$ cat src/rtl/imem_arbiter_if.sv
// Bus bundle between the fetch unit, program loader, instruction RAM and imem_arbiter.
// The arbiter takes the slave view; the requester/RAM side takes the master view.
interface imem_arbiter_if #(
   parameter int unsigned XLEN   = 32,
   parameter int unsigned SIZE_W = 2
);
   logic              flush_flag;

   logic              f_req_valid;
   logic [XLEN-1:0]   f_req_addr;
   logic              f_req_ready;
   logic              f_rsp_valid;
   logic [XLEN-1:0]   f_rsp_addr;
   logic [XLEN-1:0]   f_rsp_data;

   logic              ld_valid;
   logic [XLEN-1:0]   ld_addr;
   logic [XLEN-1:0]   ld_data;
   logic [SIZE_W-1:0] ld_size;
   logic              ld_ready;

   logic              ram_en;
   logic              ram_read_flag;
   logic [XLEN-1:0]   ram_read_addr;
   logic              ram_write_flag;
   logic [XLEN-1:0]   ram_write_addr;
   logic [XLEN-1:0]   ram_write_data;
   logic [SIZE_W-1:0] ram_write_size;
   logic [XLEN-1:0]   ram_read_data;

   modport slave (
      input  flush_flag, f_req_valid, f_req_addr, ld_valid, ld_addr, ld_data, ld_size,
             ram_read_data,
      output f_req_ready, f_rsp_valid, f_rsp_addr, f_rsp_data, ld_ready,
             ram_en, ram_read_flag, ram_read_addr, ram_write_flag, ram_write_addr,
             ram_write_data, ram_write_size
   );

   modport master (
      output flush_flag, f_req_valid, f_req_addr, ld_valid, ld_addr, ld_data, ld_size,
             ram_read_data,
      input  f_req_ready, f_rsp_valid, f_rsp_addr, f_rsp_data, ld_ready,
             ram_en, ram_read_flag, ram_read_addr, ram_write_flag, ram_write_addr,
             ram_write_data, ram_write_size
   );
endinterface

$ cat src/rtl/imem_arbiter.sv
// Shares one synchronous instruction RAM between the fetch path and the program loader,
// with a bounded loader burst so fetch cannot starve and flush squashing of fetch responses.
module imem_arbiter #(
   parameter int unsigned       XLEN          = 32,
   parameter int unsigned       SIZE_W        = 2,
   parameter logic [SIZE_W-1:0] NO_STORE_CODE = '0,
   parameter int unsigned       LD_BURST_MAX  = 4
) (
   input logic           clk,
   input logic           rst,
   imem_arbiter_if.slave bus
);

   localparam int unsigned      CNT_W     = 4;
   localparam logic [CNT_W-1:0] BURST_LIM = CNT_W'(LD_BURST_MAX);

   typedef enum logic [1:0] {
      ARB_IDLE  = 2'd0,
      ARB_FETCH = 2'd1,
      ARB_LOAD  = 2'd2
   } arb_state_e;

   arb_state_e       state;
   logic [CNT_W-1:0] burst_cnt;
   logic [XLEN-1:0]  rsp_addr_q;
   logic             f_grant;
   logic             ld_grant;

   // Grant decision: loader first unless fetch is waiting and the burst budget is spent.
   always_comb begin
      ld_grant = 1'b0;
      f_grant  = 1'b0;
      if (rst) begin
         ld_grant = bus.ld_valid && (!bus.f_req_valid || (burst_cnt < BURST_LIM));
         f_grant  = bus.f_req_valid && !ld_grant;
      end
   end

   // RAM command and requester-facing outputs.
   always_comb begin
      bus.f_req_ready    = f_grant;
      bus.ld_ready       = ld_grant;
      bus.ram_en         = f_grant || ld_grant;
      bus.ram_read_flag  = f_grant;
      bus.ram_read_addr  = '0;
      bus.ram_write_flag = ld_grant;
      bus.ram_write_addr = '0;
      bus.ram_write_data = '0;
      bus.ram_write_size = NO_STORE_CODE;
      if (f_grant) begin
         bus.ram_read_addr = bus.f_req_addr;
      end
      if (ld_grant) begin
         bus.ram_write_addr = bus.ld_addr;
         bus.ram_write_data = bus.ld_data;
         bus.ram_write_size = bus.ld_size;
      end
   end

   // A fetch granted last cycle has its word on ram_read_data now; flush or reset hides it.
   always_comb begin
      bus.f_rsp_valid = rst && !bus.flush_flag && (state == ARB_FETCH);
      bus.f_rsp_addr  = rsp_addr_q;
      bus.f_rsp_data  = bus.ram_read_data;
   end

   // Last-grant state, loader burst counter and response address.
   always_ff @(posedge clk) begin
      if (!rst) begin
         state      <= ARB_IDLE;
         burst_cnt  <= '0;
         rsp_addr_q <= '0;
      end else begin
         if (ld_grant) begin
            state <= ARB_LOAD;
         end else if (f_grant) begin
            state <= ARB_FETCH;
         end else begin
            state <= ARB_IDLE;
         end

         if (f_grant || !bus.f_req_valid) begin
            burst_cnt <= '0;
         end else if (ld_grant && (burst_cnt < BURST_LIM)) begin
            burst_cnt <= burst_cnt + CNT_W'(1);
         end

         if (f_grant) begin
            rsp_addr_q <= bus.f_req_addr;
         end
      end
   end

endmodule

$ cat src/flat_wrapper.sv
// flat-port wrapper written by rule: the top's interface ports become plain ports
module imem_arbiter_flat 
#(
   parameter int unsigned       XLEN          = 32,
   parameter int unsigned       SIZE_W        = 2,
   parameter logic [SIZE_W-1:0] NO_STORE_CODE = '0,
   parameter int unsigned       LD_BURST_MAX  = 4
)
  (clk, rst, bus_flush_flag, bus_f_req_valid, bus_f_req_addr, bus_ld_valid, bus_ld_addr, bus_ld_data, bus_ld_size, bus_ram_read_data, bus_f_req_ready, bus_f_rsp_valid, bus_f_rsp_addr, bus_f_rsp_data, bus_ld_ready, bus_ram_en, bus_ram_read_flag, bus_ram_read_addr, bus_ram_write_flag, bus_ram_write_addr, bus_ram_write_data, bus_ram_write_size);
  imem_arbiter_if #(.XLEN(XLEN), .SIZE_W(SIZE_W)) bus_i ();
  input logic clk;
  input logic rst;
  input wire logic [$bits(bus_i.flush_flag)-1:0] bus_flush_flag;
  input wire logic [$bits(bus_i.f_req_valid)-1:0] bus_f_req_valid;
  input wire logic [$bits(bus_i.f_req_addr)-1:0] bus_f_req_addr;
  input wire logic [$bits(bus_i.ld_valid)-1:0] bus_ld_valid;
  input wire logic [$bits(bus_i.ld_addr)-1:0] bus_ld_addr;
  input wire logic [$bits(bus_i.ld_data)-1:0] bus_ld_data;
  input wire logic [$bits(bus_i.ld_size)-1:0] bus_ld_size;
  input wire logic [$bits(bus_i.ram_read_data)-1:0] bus_ram_read_data;
  output wire logic [$bits(bus_i.f_req_ready)-1:0] bus_f_req_ready;
  output wire logic [$bits(bus_i.f_rsp_valid)-1:0] bus_f_rsp_valid;
  output wire logic [$bits(bus_i.f_rsp_addr)-1:0] bus_f_rsp_addr;
  output wire logic [$bits(bus_i.f_rsp_data)-1:0] bus_f_rsp_data;
  output wire logic [$bits(bus_i.ld_ready)-1:0] bus_ld_ready;
  output wire logic [$bits(bus_i.ram_en)-1:0] bus_ram_en;
  output wire logic [$bits(bus_i.ram_read_flag)-1:0] bus_ram_read_flag;
  output wire logic [$bits(bus_i.ram_read_addr)-1:0] bus_ram_read_addr;
  output wire logic [$bits(bus_i.ram_write_flag)-1:0] bus_ram_write_flag;
  output wire logic [$bits(bus_i.ram_write_addr)-1:0] bus_ram_write_addr;
  output wire logic [$bits(bus_i.ram_write_data)-1:0] bus_ram_write_data;
  output wire logic [$bits(bus_i.ram_write_size)-1:0] bus_ram_write_size;
  assign bus_i.flush_flag = bus_flush_flag;
  assign bus_i.f_req_valid = bus_f_req_valid;
  assign bus_i.f_req_addr = bus_f_req_addr;
  assign bus_i.ld_valid = bus_ld_valid;
  assign bus_i.ld_addr = bus_ld_addr;
  assign bus_i.ld_data = bus_ld_data;
  assign bus_i.ld_size = bus_ld_size;
  assign bus_i.ram_read_data = bus_ram_read_data;
  assign bus_f_req_ready = bus_i.f_req_ready;
  assign bus_f_rsp_valid = bus_i.f_rsp_valid;
  assign bus_f_rsp_addr = bus_i.f_rsp_addr;
  assign bus_f_rsp_data = bus_i.f_rsp_data;
  assign bus_ld_ready = bus_i.ld_ready;
  assign bus_ram_en = bus_i.ram_en;
  assign bus_ram_read_flag = bus_i.ram_read_flag;
  assign bus_ram_read_addr = bus_i.ram_read_addr;
  assign bus_ram_write_flag = bus_i.ram_write_flag;
  assign bus_ram_write_addr = bus_i.ram_write_addr;
  assign bus_ram_write_data = bus_i.ram_write_data;
  assign bus_ram_write_size = bus_i.ram_write_size;
  imem_arbiter #(.XLEN(XLEN), .SIZE_W(SIZE_W), .NO_STORE_CODE(NO_STORE_CODE), .LD_BURST_MAX(LD_BURST_MAX)) u_core (.clk(clk), .rst(rst), .bus(bus_i));
endmodule
$ cat config.mk
export PLATFORM = asap7
export DESIGN_NAME = imem_arbiter_flat
export DESIGN_NICKNAME = d
export VERILOG_FILES = /design/src/rtl/imem_arbiter_if.sv /design/src/rtl/imem_arbiter.sv /design/src/flat_wrapper.sv
export SDC_FILE = /design/constraint.sdc
export NUM_CORES = 1
export LEC_CHECK = 0
export ABC_AREA = 1
export BUFFER_PORTS_ARGS = -buffer_cell BUFx4_ASAP7_75t_R
export CORE_MARGIN = 1
export CORE_UTILIZATION = 35
export CORNER = BC
export CTS_BUF_LIST = BUFx8_ASAP7_75t_R
export DETAILED_ROUTE_END_ITERATION = 7
export PLACE_DENSITY_LB_ADDON = 0.25
export SYNTH_ARGS = -nofsm -noshare
export SYNTH_HDL_FRONTEND = slang
export SYNTH_SLANG_ARGS = --single-unit
$ cat constraint.sdc
# times in ps, capacitances in fF
create_clock -name clk -period 190 [get_ports clk]
set_input_delay 19 -clock clk [delete_from_list [all_inputs] [get_ports clk]]
set_output_delay 19 -clock clk [all_outputs]
set_load 0.5 [all_outputs]
After elaboration in Yosys (flattened, before gate mapping)
Index checks and enable logic that the tools add are counted.

Flip-flop bits (word level): 38. Input port bits: 135. Output and inout bits: 168. Logic and storage cells: 29.

Add/sub/neg operators: 1. $lt $le $gt $ge: 1. Eq/ne operators: 1. Mux-type cells: 8. Bitwise logic cells: 1. Reductions and logical operators: 13.

Operators by type and width (number): 32-bit 2-to-1 mux (3); 1-bit logical AND (5); 4-bit by 1-bit adder with 4-bit output (second input constant) (1); 4-bit by 3-bit < comparator with 1-bit output (second input constant) (1); 2-bit 2-to-1 mux (2); 2-bit OR reduction (2); 1-bit zero test (3); 1-bit logical OR (3); 1-bit 2-to-1 mux (3); 2-bit by 1-bit == test with 1-bit output (second input constant) (1); 1-bit inverter (1).

Longest topological paths before layout
Depth after elaboration: 8. Mapped depth: 7. Mapped depth without buffers: 6.

Worst setup path after synthesis
Ideal clock, no wire load.

Path kind: register -> register. From: register u_core.burst_cnt[2]. To: register u_core.rsp_addr_q[0] (netlist: u_core.bus.f_rsp_addr[0]). Setup time: 13.9 ps. Arrival: 157.8 ps. Required time: 176.1 ps. Path slack: 18.4 ps. Stages on the path, launching flop included: 8. Path buffers: 1. Clock period less this slack: 171.6 ps. Cell sequence: DFFHQNx1 -> NAND2x1 -> AOI21x1 -> NOR2x2 -> INVx2 -> BUFx3 -> NAND2x1 -> AOI21x1.

Longest elaborated chain between the ends: 6.

RTL lines: start: declaration (RTL line imem_arbiter.sv:24) `logic [CNT_W-1:0] burst_cnt;`; start signal: assignment (RTL line imem_arbiter.sv:85) `burst_cnt <= burst_cnt + CNT_W'(1);`; 4-bit by 3-bit < comparator with 1-bit output (RTL line imem_arbiter.sv:34) `ld_grant = bus.ld_valid && (!bus.f_req_valid || (burst_cnt < BURST_LIM));`; 1-bit logical OR (RTL line imem_arbiter.sv:34); 1-bit logical AND (RTL line imem_arbiter.sv:34); 1-bit zero test (RTL line imem_arbiter.sv:35) `f_grant = bus.f_req_valid && !ld_grant;`; 1-bit logical AND (RTL line imem_arbiter.sv:35); 1-bit 2-to-1 mux (RTL line imem_arbiter.sv:33) `if (rst) begin`; end signal: assignment (RTL line imem_arbiter.sv:89) `rsp_addr_q <= bus.f_req_addr;`; end: declaration (RTL line imem_arbiter.sv:25) `logic [XLEN-1:0] rsp_addr_q;`.

No other way between the ends. A chain may end at the register's enable or synchronous reset.

Worst setup path after layout
From: register u_core.burst_cnt[2]. To: output port bus_ram_read_addr[5].

Longest elaborated chain between the ends: 7.

RTL lines: 4-bit by 3-bit < comparator with 1-bit output (RTL line imem_arbiter.sv:34); 1-bit logical OR (RTL line imem_arbiter.sv:34); 1-bit logical AND (RTL line imem_arbiter.sv:34); 1-bit zero test (RTL line imem_arbiter.sv:35); 1-bit logical AND (RTL line imem_arbiter.sv:35); 1-bit 2-to-1 mux (RTL line imem_arbiter.sv:33); 32-bit 2-to-1 mux (RTL line imem_arbiter.sv:50) `if (f_grant) begin`; end: declaration (RTL line flat_wrapper.sv:28) `output wire logic [$bits(bus_i.ram_read_addr)-1:0] bus_ram_read_addr;`.

No other way between the ends.

==> flow_results.xml <==
<?xml version="1.0" encoding="UTF-8"?>
<metrics>
  <group name="setup_path">
    <metric name="setup.worst_path.class" unit="">flip-flop to output pin</metric>
    <metric name="sort_of_element_at_the_start_of_the_critical_path" unit="">flip-flop</metric>
    <metric name="cp_max_fo" unit="">8</metric>
    <metric name="critPathMostFrequentCell" unit="">NAND2x1_ASAP7_75t_R</metric>
    <metric name="worst-endpoint-required" unit="ps">171</metric>
    <metric name="arrival_time_of_data_at_the_critical_path_endpoint" unit="ps">192</metric>
    <metric name="worst_reg2reg_path_endpoint" unit="">u_core.bus.f_rsp_addr[19]</metric>
    <metric name="timing.reg2reg.worst_path_depth" unit="">8</metric>
    <metric name="slowest_delay" unit="ps">41</metric>
    <metric name="setup.reg_to_reg.worst_slack" unit="ps">-8</metric>
    <metric name="timing.critical_path.cells" unit="">NAND2x1 -&gt; AOI21x1 -&gt; NOR2x2 -&gt; BUFx6f -&gt; NAND2x1 -&gt; INVx1 -&gt; BUFx4</metric>
    <metric name="setup.worst_path.end_class" unit="">output pin</metric>
    <metric name="timing.critical_path.slowest_stage_cell" unit="">DFFHQNx1_ASAP7_75t_R</metric>
    <metric name="worstReg2RegStart" unit="">u_core.burst_cnt[2]</metric>
  </group>
  <group name="clocking">
    <metric name="clock_tree_from_tritoncts" unit="">built</metric>
    <metric name="ctsRootBufferMaster" unit="">BUFx8_ASAP7_75t_R</metric>
    <metric name="cts_made_buffers" unit="">5</metric>
    <metric name="cts_clk_pin_slew_worst_paths" unit="ps">11</metric>
    <metric name="cts_max_level" unit="">2</metric>
    <metric name="worstSkewPairLatency" unit="ps">36</metric>
    <metric name="cts.sink_count" unit="">38</metric>
    <metric name="clock_path_buffers" unit="">2</metric>
  </group>
  <group name="synthesis">
    <metric name="ys.warnings.count" unit="">1</metric>
    <metric name="syn_area_cell" unit="sq um">0.103</metric>
    <metric name="synth_area_leaders" unit="">DFFHQNx1_ASAP7_75t_R 31%, NAND2x1_ASAP7_75t_R 17%, AND3x1_ASAP7_75t_R 16%</metric>
    <metric name="yosys.cell_count.top_type" unit="">NAND2x1_ASAP7_75t_R</metric>
    <metric name="post_synth_top_area_share" unit="">0.308</metric>
    <metric name="mappedNetlistNets" unit="">484</metric>
    <metric name="postSynth.topFlopCell" unit="">DFFHQNx1_ASAP7_75t_R</metric>
    <metric name="synthDominantAreaCellType" unit="">DFFHQNx1_ASAP7_75t_R</metric>
    <metric name="synth_cells" unit="">349</metric>
    <metric name="ys_seq_area_frac" unit="">0.308</metric>
    <metric name="yosysUniqueCellTypes" unit="">16</metric>
    <metric name="netlist_top_cells_count" unit="">69 x NAND2x1_ASAP7_75t_R, 68 x INVx1_ASAP7_75t_R, 67 x AND3x1_ASAP7_75t_R, 53 x BUFx2_ASAP7_75t_R, 38 x DFFHQNx1_ASAP7_75t_R</metric>
    <metric name="mappedNetlistArea" unit="sq um">36.0</metric>
    <metric name="yosys_reg_bits" unit="">38</metric>
    <metric name="async_flop_share" unit="">0</metric>
  </group>
  <group name="routing">
    <metric name="drt-initial-drc-count" unit="">74</metric>
    <metric name="drt-wirelength-per-cell" unit="um">2.00</metric>
    <metric name="route.detailed.drc" unit="">0</metric>
    <metric name="wirelength" unit="um">1290</metric>
    <metric name="detail_route.first_pass.iterations" unit="">3</metric>
    <metric name="dr_total_vias" unit="">3714</metric>
    <metric name="ant_nets" unit="">0</metric>
    <metric name="via_per_inst" unit="">5.73</metric>
  </group>
  <group name="layout">
    <metric name="antenna_cells" unit="">0</metric>
    <metric name="layout.filler_cells" unit="">526</metric>
    <metric name="flow.area_growth_from_synthesis" unit="%">83.0</metric>
    <metric name="multi_input_area" unit="sq um">18.3</metric>
    <metric name="nNetsFinal" unit="">709</metric>
    <metric name="layout-drive-gt1-share" unit="">0.549</metric>
    <metric name="final-seq-area" unit="sq um">11.1</metric>
  </group>
  <group name="timing">
    <metric name="post-route-min-period" unit="ps">211</metric>
    <metric name="clock-skew-final" unit="ps">1.64</metric>
    <metric name="tightest_slew" unit="ps">104</metric>
    <metric name="rsz0062_at_grt" unit="">yes</metric>
    <metric name="post_layout_worst_setup_margin" unit="ps">-20.9</metric>
    <metric name="final.period_utilization" unit="">1.11</metric>
    <metric name="timing_max_transition_violations_final" unit="">0</metric>
    <metric name="setup_violations" unit="">119</metric>
    <metric name="timing.max_slew.rel_slack" unit="">0.674</metric>
    <metric name="max_clock_freq" unit="MHz">4740</metric>
    <metric name="hold_viol" unit="">0</metric>
    <metric name="tns" unit="ps">-1421</metric>
  </group>
  <group name="pwr">
    <metric name="total_power_density_per_cell_area" unit="nW/um^2">12900</metric>
    <metric name="static-leakage-power" unit="nW">49.1</metric>
    <metric name="swShare" unit="">0.265</metric>
    <metric name="comb_power_share" unit="">0.353</metric>
    <metric name="intPower" unit="W">0.000623</metric>
    <metric name="max-vdd-ir-drop" unit="uV">4610</metric>
    <metric name="report.power.total" unit="W">0.000849</metric>
    <metric name="clockPowerShare" unit="">0.270</metric>
    <metric name="power.net_switching" unit="W">0.000225</metric>
    <metric name="sequential_power_share" unit="">0.378</metric>
  </group>
  <group name="placement">
    <metric name="place.gp.congestion" unit="">0.546</metric>
    <metric name="port_buffers" unit="">238</metric>
    <metric name="dp.final_hpwl" unit="um">1010</metric>
  </group>
  <group name="min_path">
    <metric name="min-delay-start" unit="">bus_f_req_valid</metric>
    <metric name="worst_hold_path_type" unit="">input pin to flip-flop</metric>
    <metric name="holdPathStages" unit="">2</metric>
    <metric name="hold_path_end" unit="">u_core.state[1]</metric>
  </group>
  <group name="die">
    <metric name="floorplan.initialDensity" unit="">0.357</metric>
    <metric name="fp.dieH" unit="um">12.1</metric>
    <metric name="die-width" unit="um">12.1</metric>
    <metric name="die_area" unit="sq um">147</metric>
    <metric name="io_pins" unit="">303</metric>
    <metric name="number_of_cell_rows" unit="">37</metric>
    <metric name="core_area" unit="sq um">101</metric>
  </group>
  <group name="outcome">
    <metric name="outcome" unit="">finished with violations</metric>
    <metric name="failing_checks" unit="">negative setup slack</metric>
  </group>
  <group name="run">
    <metric name="max_cap_viol_count" unit="">0</metric>
  </group>
  <group name="global_routing">
    <metric name="aggregate_global_routing_overflow" unit="">0</metric>
    <metric name="grt_max_degree" unit="">38</metric>
    <metric name="wire_length_of_the_first_global_routing_pass" unit="um">1830</metric>
    <metric name="grt_use_total" unit="">0.0958</metric>
    <metric name="first_global_vias" unit="">3497</metric>
  </group>
</metrics>
## worst max-delay path by stage
| stage | start | end | slack (ps) | depth (start not counted) |
|---|---|---|---|---|
| 4_1_cts | u_core.burst_cnt[2] | bus_ram_read_addr[26] | -17 | 7 |
| 2_1_floorplan | u_core.burst_cnt[2] | u_core.bus.f_rsp_addr[0] | 18 | 7 |
| 3_5_place_dp | u_core.burst_cnt[2] | bus_ram_write_data[10] | 9 | 5 |
| 5_1_grt | u_core.burst_cnt[2] | bus_ram_read_addr[30] | -25 | 7 |
| 3_3_place_gp | u_core.burst_cnt[2] | bus_ram_write_data[10] | 11 | 5 |
| 6_report | u_core.burst_cnt[2] | bus_ram_read_addr[5] | -21 | 7 |
## worst max-delay path: cells and delay by family, from the launching register on
family	cells	cell delay, ps
buffers and inverters	3	48
AND/OR/NAND/NOR	3	46
flip-flops	1	41
AO/OA/AOI/OAI	1	18
## power groups by stage
| stage | Combinational, W | Sequential [W] | Clock [W] |
|---|---|---|---|
| after global routing | 0.000312 | 0.000321 | 0.000240 |
| after detailed placement | 0.000261 | 0.000330 | 0 |
| final | 0.000299 | 0.000321 | 0.000229 |
| after CTS | 0.000277 | 0.000321 | 0.000232 |
| after floorplan | 0.000117 | 0.000330 | 0 |
| after global placement | 0.000260 | 0.000330 | 0 |
## per-stage QoR
step	setup WS, ps	area [sq um]	utilization	cells	hold WS [ps]
global route	-25.5	65.9	0.653	648	4.93
detailed placement	8.79	59.3	0.588	613	38.0
finish	-20.9	65.9	0.653	648	4.98
floorplan	18.4	36.0	-	349	24.5
global placement	11.1	59.3	0.588	613	37.4
CTS	-17.2	62.3	0.617	629	2.55
## kinds of logic (layout without fill, tap and decap cells)
kind of cell	Yosys count	count (layout)	share of synthesized area
and+or+nand+nor	143	143	0.354
AOI/OAI and AO/OA	38	38	0.126
other	1	1	0.00122
buffers and inverters	128	353	0.206
DFF	38	38	0.308
xor gates and xnor gates	1	1	0.00446
## placed cells by master, fill, tap and decap left out
cell	count
NOR2x1_ASAP7_75t_R	3
AND3x1_ASAP7_75t_R	67
TIELOx1_ASAP7_75t_R	1
INVx4_ASAP7_75t_R	1
AOI21x1_ASAP7_75t_R	35
AOI211x1_ASAP7_75t_R	2
BUFx8_ASAP7_75t_R	5
BUFx6f_ASAP7_75t_R	23
BUFx12f_ASAP7_75t_R	2
INVx2_ASAP7_75t_R	15
BUFx4_ASAP7_75t_R	173
BUFx4f_ASAP7_75t_R	54
XOR2x2_ASAP7_75t_R	1
AND5x1_ASAP7_75t_R	1
INVx1_ASAP7_75t_R	55
DFFHQNx1_ASAP7_75t_R	38
NAND3x1_ASAP7_75t_R	2
NAND2x2_ASAP7_75t_R	15
NAND2x1_ASAP7_75t_R	54
NOR2x2_ASAP7_75t_R	1
OAI21x1_ASAP7_75t_R	1
BUFx3_ASAP7_75t_R	25
## area by class of cell
cell class | count | area share
Clock buffer | 5 | 0.0133
Clock inverter | 2 | 0.00199
Timing Repair Buffer | 277 | 0.456
Inverter | 69 | 0.0491
Tap cell | 74 | 0.0328
Sequential cell | 38 | 0.168
Tie cell | 1 | 0.000664
Multi-Input combinational cell | 182 | 0.278
## registers in the layout (all words and copies together), names as in the netlist
name / count
u_core.state: 2
u_core.burst_cnt: 4
u_core.bus.f_rsp_addr: 32
## routing by layer
metal | wire length (um) | track usage | up-vias
M2 | 415 | 0.185 | 1748
M4 | 205 | 0.0691 | 155
M5 | 107 | 0.0397 | 14
M6 | 4 | 0.00296 | 0
M7 | 0 | 0 | -
M1 | - | - | 1477
M3 | 561 | 0.178 | 320
## repair_timing
action	CTS	global route
resized for setup	52	83
pin swaps	26	17
setup endpoints to repair	103	127
setup buffers	6	15
cloned	3	4
hold buffers	0	0
(Power assumes the default switching activity.)
